===== config.mk =====
export PLATFORM = asap7
export DESIGN_NAME = sync_fifo_param
export DESIGN_NICKNAME = d
export VERILOG_FILES = /design/src/rtl/sync_fifo_param.sv
export SDC_FILE = /design/constraint.sdc
export NUM_CORES = 1
export LEC_CHECK = 0
export ABC_AREA = 0
export BUFFER_PORTS_ARGS = -buffer_cell BUFx2_ASAP7_75t_R
export CORE_UTILIZATION = 63
export CORNER = TC
export DETAILED_ROUTE_END_ITERATION = 6
export GPL_ROUTABILITY_DRIVEN = 0
export MAX_ROUTING_LAYER = M5
export PLACE_DENSITY = 0.9
export SYNTH_ARGS = -nofsm -noshare
export SYNTH_HDL_FRONTEND = slang
export SYNTH_SLANG_ARGS = --single-unit

===== constraint.sdc =====
# times in ps, capacitances in fF
create_clock -name clk -period 370 [get_ports clk]
set_input_delay 18.5 -clock clk [delete_from_list [all_inputs] [get_ports clk]]
set_output_delay 18.5 -clock clk [all_outputs]
set_load 1 [all_outputs]

===== src/rtl/sync_fifo_param.sv =====
// sync_fifo_param: parametrised single-clock FIFO.
//   Occupancy is tracked by an explicit counter. Full, empty and the
//   almost-full/almost-empty thresholds are all derived from that counter,
//   never from read/write pointer equality. Overflow and underflow are sticky
//   error flags. Two read modes are selected at elaboration:
//     FWFT=0  registered read. o_data_vld pulses for one cycle after each
//             accepted read.
//     FWFT=1  first-word-fall-through. The head word is always on o_data, and
//             o_data_vld mirrors !o_fifo_empty.
// Ports
//   clk, rst_n      clock (rising edge); asynchronous active-low reset
//   i_wr, i_data    write request and write data
//   i_rd            read request (FWFT: pops the presented word)
//   i_clr_err       clears the sticky o_overflow/o_underflow flags
//   o_data          read data
//   o_data_vld      o_data holds a valid word
//   o_fifo_full     count == DEPTH
//   o_fifo_empty    count == 0
//   o_fifo_afull    count >= AFULL_TH
//   o_fifo_aempty   count <= AEMPTY_TH
//   o_count         number of words held, 0..DEPTH
//   o_overflow      sticky: a write was attempted while full
//   o_underflow     sticky: a read was attempted while empty
module sync_fifo_param #(
    parameter int DATA_W    = 32,
    parameter int DEPTH     = 32,
    parameter int AFULL_TH  = 28,
    parameter int AEMPTY_TH = 4,
    parameter bit FWFT      = 1'b0
) (
    input  logic                       clk,
    input  logic                       rst_n,
    input  logic                       i_wr,
    input  logic [DATA_W-1:0]          i_data,
    input  logic                       i_rd,
    input  logic                       i_clr_err,
    output logic [DATA_W-1:0]          o_data,
    output logic                       o_data_vld,
    output logic                       o_fifo_full,
    output logic                       o_fifo_empty,
    output logic                       o_fifo_afull,
    output logic                       o_fifo_aempty,
    output logic [$clog2(DEPTH):0]     o_count,
    output logic                       o_overflow,
    output logic                       o_underflow
);

    localparam int AW = $clog2(DEPTH);
    localparam int CW = AW + 1;

    logic [DATA_W-1:0] mem [DEPTH];
    logic [AW-1:0]     wr_ptr, rd_ptr, rd_ptr_nxt;
    logic [CW-1:0]     count_nxt;
    logic              wr_acc, rd_acc;

    // Acceptance is decided from the registered flags of the current cycle.
    assign wr_acc     = i_wr && !o_fifo_full;
    assign rd_acc     = i_rd && !o_fifo_empty;
    assign rd_ptr_nxt = rd_ptr + AW'(rd_acc);

    always_comb begin
        count_nxt = o_count;
        case ({wr_acc, rd_acc})
            2'b10:   count_nxt = o_count + CW'(1);
            2'b01:   count_nxt = o_count - CW'(1);
            default: count_nxt = o_count;
        endcase
    end

    // The storage array is deliberately not reset. After a reset the counter
    // reads zero, so stale contents are never observed.
    always_ff @(posedge clk) begin
        if (wr_acc) mem[wr_ptr] <= i_data;
    end

    // Pointers wrap naturally because DEPTH is a power of two.
    always_ff @(posedge clk or negedge rst_n) begin
        if (!rst_n) begin
            wr_ptr        <= '0;
            rd_ptr        <= '0;
            o_count       <= '0;
            o_fifo_full   <= 1'b0;
            o_fifo_empty  <= 1'b1;
            o_fifo_afull  <= 1'b0;
            o_fifo_aempty <= 1'b1;
            o_overflow    <= 1'b0;
            o_underflow   <= 1'b0;
        end else begin
            if (wr_acc) wr_ptr <= wr_ptr + AW'(1);
            rd_ptr        <= rd_ptr_nxt;
            o_count       <= count_nxt;
            o_fifo_full   <= (count_nxt == CW'(DEPTH));
            o_fifo_empty  <= (count_nxt == '0);
            o_fifo_afull  <= (count_nxt >= CW'(AFULL_TH));
            o_fifo_aempty <= (count_nxt <= CW'(AEMPTY_TH));
            // A new error on the same edge as a clear wins, so the flag stays set.
            o_overflow    <= (i_wr && o_fifo_full)  || (o_overflow  && !i_clr_err);
            o_underflow   <= (i_rd && o_fifo_empty) || (o_underflow && !i_clr_err);
        end
    end

    generate
        if (FWFT) begin : g_fwft
            logic              bypass;
            logic [DATA_W-1:0] head_nxt;

            // The word being written becomes the head when nothing older
            // survives this edge: the FIFO is empty, or it holds one word that
            // is popped on this same edge.
            assign bypass   = wr_acc && (o_count == CW'(rd_acc));
            assign head_nxt = bypass ? i_data : mem[rd_ptr_nxt];

            always_ff @(posedge clk or negedge rst_n) begin
                if (!rst_n) begin
                    o_data     <= '0;
                    o_data_vld <= 1'b0;
                end else begin
                    o_data_vld <= (count_nxt != '0);
                    // When the FIFO drains, o_data keeps the last word it presented.
                    if (count_nxt != '0) o_data <= head_nxt;
                end
            end
        end else begin : g_std
            always_ff @(posedge clk or negedge rst_n) begin
                if (!rst_n) begin
                    o_data     <= '0;
                    o_data_vld <= 1'b0;
                end else begin
                    o_data_vld <= rd_acc;
                    if (rd_acc) o_data <= mem[rd_ptr];
                end
            end
        end
    endgenerate

endmodule

== Word level (Yosys, flattened, before mapping) ==
Memory sizes are Yosys's and may differ from the RTL's. A register that Yosys moved wholly into a read port is not among the register bits.
Index checks and enable logic that the tools add are counted.

* Magnitude comparators: 2
* Multiplexer cells: 3
* Add/subtract/negate cells: 4
* Reductions and logical operators: 13
* Equality and inequality tests: 3

{| class="wikitable"
|+ Operator list
! kind !! count
|-
| $pmux W6 S2 || 1
|-
| $add A6 B1 Y6 const B || 1
|-
| $eq A6 B6 Y1 const B || 1
|-
| $ge A6 B5 Y1 const B || 1
|-
| $le A6 B3 Y1 const B || 1
|-
| $logic_and A1 B1 Y1 || 6
|-
| $logic_not A6 Y1 || 1
|-
| $sub A6 B1 Y6 const B || 1
|-
| $add A5 B1 Y5 || 1
|-
| $add A5 B1 Y5 const B || 1
|-
| $logic_not A1 Y1 || 4
|-
| $eq A2 B1 Y1 const B || 1
|-
| $eq A2 B2 Y1 const B || 1
|-
| $logic_or A1 B1 Y1 || 2
|-
| $mux W1 || 2
|}

* RAM bits: 1024
* Word-level logic and storage cells: 36
* Output and inout port bits: 45
* Memories kept: 1
* Input bits: 37
* Bits in registers: 23

{| class="wikitable"
|+ Memories
! memory !! depth !! width !! rd ports !! clocked after memory_dff !! write ports !! line !! source
|-
| mem || 32 || 32 || 1 || 1 || 1 || 51 || <nowiki>logic [DATA_W-1:0] mem [DEPTH];</nowiki>
|}

== Logic depth before layout (Yosys ltp) ==
Gate-level depths: netlist of run 1.

* Depth after elaboration: 5
* Mapped depth: 11

== Least setup slack after synthesis of run 1 ==
No wires, ideal clock.

* Path kind: register to register
* From: register o_fifo_full
* To: register o_fifo_aempty
* Stages on the path, launching flop included: 11
* Slack: 21.1 ps
* Arrival time: 340.4 ps
* Path buffers: 0
* Cells stage by stage: DFFASRHQNx1 NAND2x1 NAND2x1 INVx1 FAx1 INVx1 AND5x1 AO21x1 XNOR2x2 AND2x2 OA211x2

* Cells in the longest elaborated chain, start to end: 5
* Elaborated cells between the ends (all ways): 6
* Classes of those cells: 1 x order compare; 2 x eq/ne; 1 x mux; 2 x reduce/logical

{| class="wikitable"
|+ Ends and longest elaborated chain
! item !! line !! source
|-
| start: declaration || 39 || <nowiki>output logic o_fifo_full,</nowiki>
|-
| start signal: assignment || 92 || <nowiki>o_fifo_full <= (count_nxt == CW'(DEPTH));</nowiki>
|-
| $logic_not A1 Y1 * || 57 || <nowiki>assign wr_acc = i_wr && !o_fifo_full;</nowiki>
|-
| $logic_and A1 B1 Y1 * || 57 ||
|-
| $eq A2 B1 Y1 / $eq A2 B2 Y1 (equally long branches) || 63 || <nowiki>case ({wr_acc, rd_acc})</nowiki>
|-
| $pmux W6 S2 * || 63 ||
|-
| $le A6 B3 Y1 * || 95 || <nowiki>o_fifo_aempty <= (count_nxt <= CW'(AEMPTY_TH));</nowiki>
|-
| end signal: assignment || 95 ||
|-
| end: declaration || 42 || <nowiki>output logic o_fifo_aempty,</nowiki>
|}

Mark *: on every way between the ends. The rest lies on a longest branch, timed or not.
A chain may end at the register's enable or synchronous reset.

==> tab_implementation.tex, run 1 <==
\begin{tabular}{lr}
\hline
Metric & Value \\
\hline
\multicolumn{2}{l}{\textbf{Outcome}} \\
Outcome & finished, violations left \\
Failing checks & negative setup slack \\
\multicolumn{2}{l}{\textbf{Setup path}} \\
Worst setup path class & flop to flop \\
Register-to-Register Setup Slack & -10 ps \\
Worst path max stage delay & 77 ps \\
Crit-path cells & NOR2x1 > BUFx24 > OA211x2 > OR4x1 > AND5x1 > AO21x1 \\
Capturing element of the worst setup path & o\_data[7]\$\_DFFE\_PN0P\_ \\
Launch point of the worst reg-to-reg path & rd\_ptr[2]\$\_DFF\_PN0\_ \\
Required time reported for the critical path endpoint & 468 ps \\
Capture instance of the worst register-to-register path & o\_data[7]\$\_DFFE\_PN0P\_ \\
Crit path capture type & flop \\
Setup crit start kind & flop \\
Count of cells along the worst register-to-register path & 6 \\
Gate family responsible for the most delay along the worst path & simple AND/OR/NAND/NOR gates \\
Highest fanout seen on the critical path & 81 \\
Worst setup path start & rd\_ptr[2]\$\_DFF\_PN0\_ \\
Worst path buffer plus inverter count & 1 \\
Number of logic stages on the critical path including buffering & 6 \\
Crit path arrival time & 478 ps \\
CP max stage cell & DFFASRHQNx1\_ASAP7\_75t\_R \\
\multicolumn{2}{l}{\textbf{CTS}} \\
Clock latency at the later pin of the worst-skew pair & 113 ps \\
Count of clock tree sinks & 1,079 \\
Max clock buf depth & 3 \\
Clock root buffer master & BUFx8\_ASAP7\_75t\_R \\
H-Tree Level Count & 2 \\
TritonCTS clock tree & done \\
Clock-pin transition on the worst setup and hold timing paths & 17 ps \\
TritonCTS buffer count & 54 \\
\multicolumn{2}{l}{\textbf{Routing}} \\
Drc violations & 0 \\
Overall via count from detail\_route & 47.6k \\
Routed vias/inst & 8.32 \\
Count of TritonRoute iterations in the first routing pass & 6 \\
Detail Route Antenna Nets & 0 \\
Initial DRC count & 1,562 \\
Drt total wl & 15,600 µm \\
WL/cell & 2.73 µm \\
\multicolumn{2}{l}{\textbf{Power and ir drop}} \\
Leak pwr & 575 nW \\
Share of power burned in combinational logic & 41.1\% \\
Cell internal power dissipation & 11.8 mW \\
Flop pwr share & 45.3\% \\
Maximum VDD drop & 11.1 mV \\
Net Sw Frac & 34.0\% \\
Power per cell area & 24,500 nW/µm² \\
Proportion of power drawn by the clock network & 13.6\% \\
Psw & 6.10 mW \\
\multicolumn{2}{l}{\textbf{Synthesis}} \\
FFs w/ async S/R, synth & 5.10\% \\
Unique cell type count in the Yosys netlist & 31 \\
Number of synthesized register bits & 1,079 \\
Total standard cell area after synthesis & 697 µm² \\
Avg Cell Area, Syn & 0.129 µm² \\
Yosys Warn Count & 1 \\
Most area-hungry cell type in the Yosys netlist & DFFHQNx1\_ASAP7\_75t\_R \\
Portion of synthesized cell area occupied by the leading cell type & 42.8\% \\
Most area-consuming cells after synthesis & DFFHQNx1\_ASAP7\_75t\_R 43\%, AO21x1\_ASAP7\_75t\_R 13\%, NOR2x1\_ASAP7\_75t\_R 13\% \\
Portion of the post-synthesis area used by sequential elements & 45.8\% \\
Flip-flop cell with the highest count after synthesis & DFFHQNx1\_ASAP7\_75t\_R \\
Gate Count Post-Synth & 5,404 \\
\multicolumn{2}{l}{\textbf{Die}} \\
Area of the die & 1240 µm² \\
Number of rows created at floorplan & 122 \\
Die outline height & 35.3 µm \\
Floorplan die width & 35.3 µm \\
Starting density of the core & 63.7\% \\
Core area & 1090 µm² \\
I/O pin total & 82 \\
\multicolumn{2}{l}{\textbf{Worst hold path}} \\
Hold/Removal Path Class & input pin to flop \\
\multicolumn{2}{l}{\textbf{STA}} \\
Final number of hold-violating endpoints & 0 \\
Final worst path period share & 103\% \\
Worst max-slew margin expressed relative to the limit & 43.5\% \\
Worst clock skew on the final layout & 13.1 ps \\
Setup repair after global routing missed its margin & true \\
Final worst path period need & 380 ps \\
Achievable Freq & 2630 MHz \\
Total count of max-transition violations in the final report & 0 \\
Least setup slack across all paths after layout & -10.2 ps \\
Final count of negative-setup-slack endpoints & 6 \\
Transition time of the tightest slew-check pin & 181 ps \\
\multicolumn{2}{l}{\textbf{GRT}} \\
Global-route wire length before repair & 23,300 µm \\
GRT Util Overall & 19.2\% \\
Pin count of the biggest net entering global routing & 83 \\
Vias in the first global route & 42.0k \\
GRT Residual Overflow & 0 \\
\multicolumn{2}{l}{\textbf{Placement}} \\
Pre-CTS setup slack & 24.0 ps \\
Post-placement cell area & 697 µm² \\
Detail Placement HPWL & 9080 µm \\
\# port buffers & 81 \\
\multicolumn{2}{l}{\textbf{Layout}} \\
Filler cell count & 4,821 \\
Most frequent standard cell in the layout excluding fill and tap cells & AO21x1\_ASAP7\_75t\_R \\
Fraction of final layout cells with drive strength greater than 1 & 16.5\% \\
Commonest non-fill, non-tap cells in the layout & 1,057 x AO21x1\_ASAP7\_75t\_R, 1,031 x NOR2x1\_ASAP7\_75t\_R, 1,024 x DFFHQNx1\_ASAP7\_75t\_R, 778 x NAND2x1\_ASAP7\_75t\_R, 314 x INVx1\_ASAP7\_75t\_R \\
Layout Nets & 5,407 \\
Final antenna diode count & 0 \\
Post-layout instance area & 732 µm² \\
Syn-to-layout area delta & 4.91\% \\
\multicolumn{2}{l}{\textbf{Run}} \\
Max Cap Viol & 0 \\
\hline
\end{tabular}
## power by group through the flow
stage               sequential [mW]  combinational, mW  clock (mW)
floorplan                      8.10               6.37           0
global placement               8.22               7.06           0
detailed placement             8.24               7.16           0
CTS                            8.13               7.27        2.42
global route                   8.22               7.67        2.52
finish                         8.13               7.38        2.44
## final cells by class
type	count	area [µm²]	share of cell area [%]
multi-input combinational	3501	326	44.6
sequential	1079	319	43.7
timing repair buffer	362	37.1	5.07
clock buffer	85	21.3	2.92
inverter	316	14.2	1.95
tap	306	8.92	1.22
tie	55	2.41	0.329
clock inverter	16	2.11	0.289
## cells in the mapped netlist (4+ instances only)
| cell | number |
|---|---|
| NOR2x1_ASAP7_75t_R | 1032 |
| DFFASRHQNx1_ASAP7_75t_R | 55 |
| XNOR2x2_ASAP7_75t_R | 13 |
| AND5x1_ASAP7_75t_R | 34 |
| INVx1_ASAP7_75t_R | 315 |
| OA211x2_ASAP7_75t_R | 257 |
| DFFHQNx1_ASAP7_75t_R | 1024 |
| OR3x1_ASAP7_75t_R | 11 |
| AO21x1_ASAP7_75t_R | 1057 |
| AND2x2_ASAP7_75t_R | 15 |
| NAND2x1_ASAP7_75t_R | 780 |
| OR4x1_ASAP7_75t_R | 128 |
| BUFx4f_ASAP7_75t_R | 5 |
| BUFx2_ASAP7_75t_R | 459 |
| NOR2x2_ASAP7_75t_R | 4 |
| AND4x1_ASAP7_75t_R | 8 |
| AO33x2_ASAP7_75t_R | 128 |
| BUFx3_ASAP7_75t_R | 39 |
| AND3x1_ASAP7_75t_R | 19 |
| OA21x2_ASAP7_75t_R | 4 |
## worst min-delay path, cell delays in order
cell	delay [ps]
BUFx2_ASAP7_75t_R	16
BUFx2_ASAP7_75t_R	18
BUFx2_ASAP7_75t_R	42
AO21x1_ASAP7_75t_R	36
## metrics by stage
| stage | cells | util, % | TNS, ps | total power, mW | hold WS, ps |
|---|---|---|---|---|---|
| global placement | 5485 | 63.8 | 0 | 15.3 | 38.6 |
| global route | 5720 | 66.9 | -10.7 | 18.4 | 1.61 |
| CTS | 5715 | 66.8 | 0 | 17.8 | 0.0674 |
| finish | 5720 | 66.9 | -43.3 | 17.9 | 5.62 |
| detailed placement | 5485 | 63.8 | 0 | 15.4 | 39.1 |
| floorplan | 5458 | - | 0 | 14.5 | -8.17 |
## worst min path at each step
| stage | startpoint | end | slack (ps) | cells after the start |
|---|---|---|---|---|
| floorplan | rst_n | o_fifo_aempty$_DFF_PN1_ | -8 | 0 |
| global placement | rst_n | o_count[2]$_DFF_PN0_ | 39 | 1 |
| detailed placement | rst_n | o_count[2]$_DFF_PN0_ | 39 | 1 |
| CTS | i_data[26] | mem[7][26]$_DFFE_PP_ | 0.07 | 4 |
| global route | i_data[12] | mem[23][12]$_DFFE_PP_ | 2 | 4 |
| finish | i_data[28] | mem[14][28]$_DFFE_PP_ | 6 | 4 |
## per-layer routing
metal | wire [µm] | track usage [%]
M7 | 0 | -
M6 | 0 | -
M5 | 264 | 1.92
M4 | 2680 | 3.60
M3 | 7610 | 30.4
M2 | 5070 | 35.9
## flip-flops by register name (all words and copies together), names as in the netlist
register / flops
mem: 1024
o_data: 32
o_count: 6
rd_ptr: 5
wr_ptr: 5
o_data_vld: 1
o_fifo_aempty: 1
o_fifo_afull: 1
o_fifo_empty: 1
o_fifo_full: 1
o_overflow: 1
o_underflow: 1
## cell families after synthesis
family          synth area share [%]
simple gates                    26.0
flops                           45.8
buf+inv                         7.46
other cells                  0.00627
compound gates                  20.4
xor+xnor                       0.322
fa+ha+maj                     0.0293
## what timing repair did
| action | in CTS | in global routing |
|---|---|---|
| hold endpoints to repair | 1119 | 0 |
| setup buffers | 0 | 4 |
| setup endpoints to repair | 0 | 21 |
| gates resized for setup | 0 | 10 |
| hold buffers | 129 | 0 |
Note: power is estimated with default switching activity, not from simulation.
==> run 2, diff against run 1 <==
Settings changed: BUFFER_PORTS_ARGS -buffer_cell BUFx2_ASAP7_75t_R to -buffer_cell BUFx3_ASAP7_75t_R.
==> run 2 against run 1 <==
  * The flow still finishes with violations (negative setup slack)
  * Critical path depth up 2
  * Register-to-register slack better by 9.5 ps
  * Non-clock buffer count down 22
  * Flip-flop and latch count unchanged
==> tab_implementation.tex, run 2 (synthesis results as in run 1) <==
\begin{tabular}{lr}
\hline
Metric & Value \\
\hline
\multicolumn{2}{l}{\textbf{Outcome}} \\
Outcome & finished, violations left (unchanged) \\
Failing checks & negative setup slack (unchanged) \\
\multicolumn{2}{l}{\textbf{Layout}} \\
Top register by number of flip-flops & mem (unchanged) \\
Layout Nets & 5,385 (was 5,407) \\
Syn-to-layout area delta & 5.00\% (was 4.91\%) \\
Commonest non-fill, non-tap cells in the layout & 1,057 x AO21x1\_ASAP7\_75t\_R, 1,032 x NOR2x1\_ASAP7\_75t\_R, 1,024 x DFFHQNx1\_ASAP7\_75t\_R, 780 x NAND2x1\_ASAP7\_75t\_R, 313 x INVx1\_ASAP7\_75t\_R (was 1,057 x AO21x1\_ASAP7\_75t\_R, 1,031 x NOR2x1\_ASAP7\_75t\_R, 1,024 x DFFHQNx1\_ASAP7\_75t\_R, 778 x NAND2x1\_ASAP7\_75t\_R, 314 x INVx1\_ASAP7\_75t\_R) \\
Most frequent standard cell in the layout excluding fill and tap cells & AO21x1\_ASAP7\_75t\_R (unchanged) \\
Flip-flop count of the largest register after layout & 1,024 (unchanged) \\
Largest registers & mem (1024), o\_data (32), o\_count (6) (unchanged) \\
Final antenna diode count & 0 (unchanged) \\
Fraction of final layout cells with drive strength greater than 1 & 16.1\% (was 16.5\%) \\
\multicolumn{2}{l}{\textbf{Setup path}} \\
Crit path arrival time & 468 ps (was 478 ps) \\
Highest fanout seen on the critical path & 38 (was 81) \\
Cell with the most instances on the worst path & BUFx6f\_ASAP7\_75t\_R \\
Count of cells along the worst register-to-register path & 8 (was 6) \\
Register-to-Register Setup Slack & -0.7 ps (was -10 ps) \\
Crit path capture type & flop (unchanged) \\
Capture instance of the worst register-to-register path & o\_data[16]\$\_DFFE\_PN0P\_ (was o\_data[7]\$\_DFFE\_PN0P\_) \\
Crit-path cells & BUFx6f > BUFx6f > BUFx12f > NAND2x1 > AO33x2 > OR4x1 > AND5x1 > AO21x1 (was NOR2x1 > BUFx24 > OA211x2 > OR4x1 > AND5x1 > AO21x1) \\
Launch point of the worst reg-to-reg path & rd\_ptr[0]\$\_DFF\_PN0\_ (was rd\_ptr[2]\$\_DFF\_PN0\_) \\
Worst path max stage delay & 65 ps (was 77 ps) \\
Worst setup path class & flop to flop (unchanged) \\
CP max stage cell & DFFASRHQNx1\_ASAP7\_75t\_R (unchanged) \\
Required time reported for the critical path endpoint & 468 ps (about the same) \\
Setup crit start kind & flop (unchanged) \\
\multicolumn{2}{l}{\textbf{Power and ir drop}} \\
Power per cell area & 24,700 nW/µm² (was 24,500 nW/µm²) \\
Maximum VDD drop & 11.5 mV (was 11.1 mV) \\
Overall Power & 18.1 mW (was 17.9 mW) \\
Leak pwr & 578 nW (was 575 nW) \\
\multicolumn{2}{l}{\textbf{GRT}} \\
Vias in the first global route & 42.0k (about the same) \\
Global-route wire length before repair & 22,900 µm (was 23,300 µm) \\
GRT Util Overall & 18.8\% (was 19.2\%) \\
GRT Residual Overflow & 0 (unchanged) \\
Pin count of the biggest net entering global routing & 80 (was 83) \\
\multicolumn{2}{l}{\textbf{Routing}} \\
Count of TritonRoute iterations in the first routing pass & 5 (was 6) \\
Routed vias/inst & 8.24 (was 8.32) \\
Drt total wl & 15,200 µm (was 15,600 µm) \\
Drc violations & 0 (unchanged) \\
Detail Route Antenna Nets & 0 (unchanged) \\
Initial DRC count & 1,371 (was 1,562) \\
Overall via count from detail\_route & 47.0k (was 47.6k) \\
WL/cell & 2.67 µm (was 2.73 µm) \\
\multicolumn{2}{l}{\textbf{Worst hold path}} \\
Hold/Removal Path Class & input pin to flop (unchanged) \\
Worst hold path stage count & 4 (unchanged) \\
Hold-critical path endpoint & mem[20][9]\$\_DFFE\_PP\_ (was mem[14][28]\$\_DFFE\_PP\_) \\
Startpoint of the most critical hold path & i\_data[9] (was i\_data[28]) \\
\multicolumn{2}{l}{\textbf{STA}} \\
Transition time of the tightest slew-check pin & 256 ps (was 181 ps) \\
Setup repair after global routing missed its margin & true (unchanged) \\
Total count of max-transition violations in the final report & 0 (unchanged) \\
Final count of negative-setup-slack endpoints & 1 (was 6) \\
Final TNS setup & -0.711 ps (was -43.3 ps) \\
Least setup slack across all paths after layout & -0.711 ps (was -10.2 ps) \\
Worst max-slew margin expressed relative to the limit & 19.9\% (was 43.5\%) \\
Final number of hold-violating endpoints & 0 (unchanged) \\
Final worst path period need & 371 ps (was 380 ps) \\
Final worst path period share & 100\% (was 103\%) \\
Achievable Freq & 2700 MHz (was 2630 MHz) \\
Worst clock skew on the final layout & 15.2 ps (was 13.1 ps) \\
\multicolumn{2}{l}{\textbf{Placement}} \\
\# port buffers & 81 (unchanged) \\
Detail Placement HPWL & 8870 µm (was 9080 µm) \\
\multicolumn{2}{l}{\textbf{Die}} \\
Floorplan die width & 35.3 µm (unchanged) \\
Core area & 1090 µm² (unchanged) \\
Die outline height & 35.3 µm (unchanged) \\
Area of the die & 1240 µm² (unchanged) \\
Starting density of the core & 63.7\% (unchanged) \\
Number of rows created at floorplan & 122 (unchanged) \\
I/O pin total & 82 (unchanged) \\
\multicolumn{2}{l}{\textbf{CTS}} \\
Clock latency at the later pin of the worst-skew pair & 114 ps (was 113 ps) \\
Clock root buffer master & BUFx8\_ASAP7\_75t\_R (unchanged) \\
Clock-pin transition on the worst setup and hold timing paths & 19 ps (was 17 ps) \\
Count of clock tree sinks & 1,079 (unchanged) \\
H-Tree Level Count & 2 (unchanged) \\
Max clock buf depth & 3 (unchanged) \\
TritonCTS clock tree & done (unchanged) \\
TritonCTS buffer count & 54 (unchanged) \\
\multicolumn{2}{l}{\textbf{Run}} \\
Max Cap Viol & 0 (unchanged) \\
\hline
\end{tabular}
[run 2: power by group]
part,switching [mW],internal (mW)
combinational,3.46,3.91
sequential,1.42,6.70
clock,1.21,1.38
total,6.09,12.0
[run 2: worst max path at each step]
stage / from / endpoint / slack, ps / cells past startpoint
after global routing: o_fifo_empty$_DFF_PN1_ / o_fifo_full$_DFF_PN0_ / -5 / 11
final: rd_ptr[0]$_DFF_PN0_ / o_data[16]$_DFFE_PN0P_ / -0.7 / 8
after CTS: o_fifo_empty$_DFF_PN1_ / o_fifo_full$_DFF_PN0_ / 4 / 11
after floorplan: o_fifo_full$_DFF_PN0_ / o_fifo_aempty$_DFF_PN1_ / 21 / 10
after global placement: o_fifo_empty$_DFF_PN1_ / o_fifo_full$_DFF_PN0_ / 10 / 11
after detailed placement: o_fifo_empty$_DFF_PN1_ / o_fifo_full$_DFF_PN0_ / 4 / 11
[run 2: worst max-delay path: cells and delay by family (launching register included)]
family,cells,cell delay (ps)
buffers and inverters,3,101
and+or+nand+nor,3,83
DFF,1,65
AOI/OAI and AO/OA,2,67
[run 2: area by class of cell]
type / instances / area, µm²
Fill cell: 4960 / 362
Tap cell: 306 / 8.92
Clock inverter: 12 / 1.66
Clock buffer: 89 / 23.9
Multi-Input combinational cell: 3501 / 326
Inverter: 316 / 14.0
Tie cell: 55 / 2.41
Sequential cell: 1079 / 319
Timing Repair Buffer: 340 / 36.0
[run 2: what timing repair did]
action                                  CTS  global route
setup buffers                             0             3
endpoints found under the hold margin  1119             0
setup endpoints to repair                 0             9
hold buffers                            108             0
[run 2: through the flow]
| stage | cells | setup WS [ps] | cell area, µm² | utilization (%) | hold WS (ps) |
|---|---|---|---|---|---|
| 2_1_floorplan | 5458 | 21.1 | 700 | - | -8.17 |
| 3_3_place_gp | 5486 | 10.2 | 698 | 63.8 | 41.3 |
| 3_5_place_dp | 5486 | 3.77 | 698 | 63.8 | 40.1 |
| 4_1_cts | 5695 | 4.39 | 732 | 66.9 | 0.0653 |
| 5_1_grt | 5698 | -4.83 | 732 | 66.9 | 0.539 |
| 6_report | 5698 | -0.711 | 732 | 66.9 | 5.46 |
[run 2: layer usage]
layer | routed length [µm] | global-route usage [%] | vias up
M7 | 0 | - | -
M3 | 7530 | 30.5 | 3645
M1 | - | - | 17768
M5 | 245 | 1.77 | 0
M2 | 5030 | 34.5 | 25326
M6 | 0 | - | 0
M4 | 2390 | 3.10 | 211
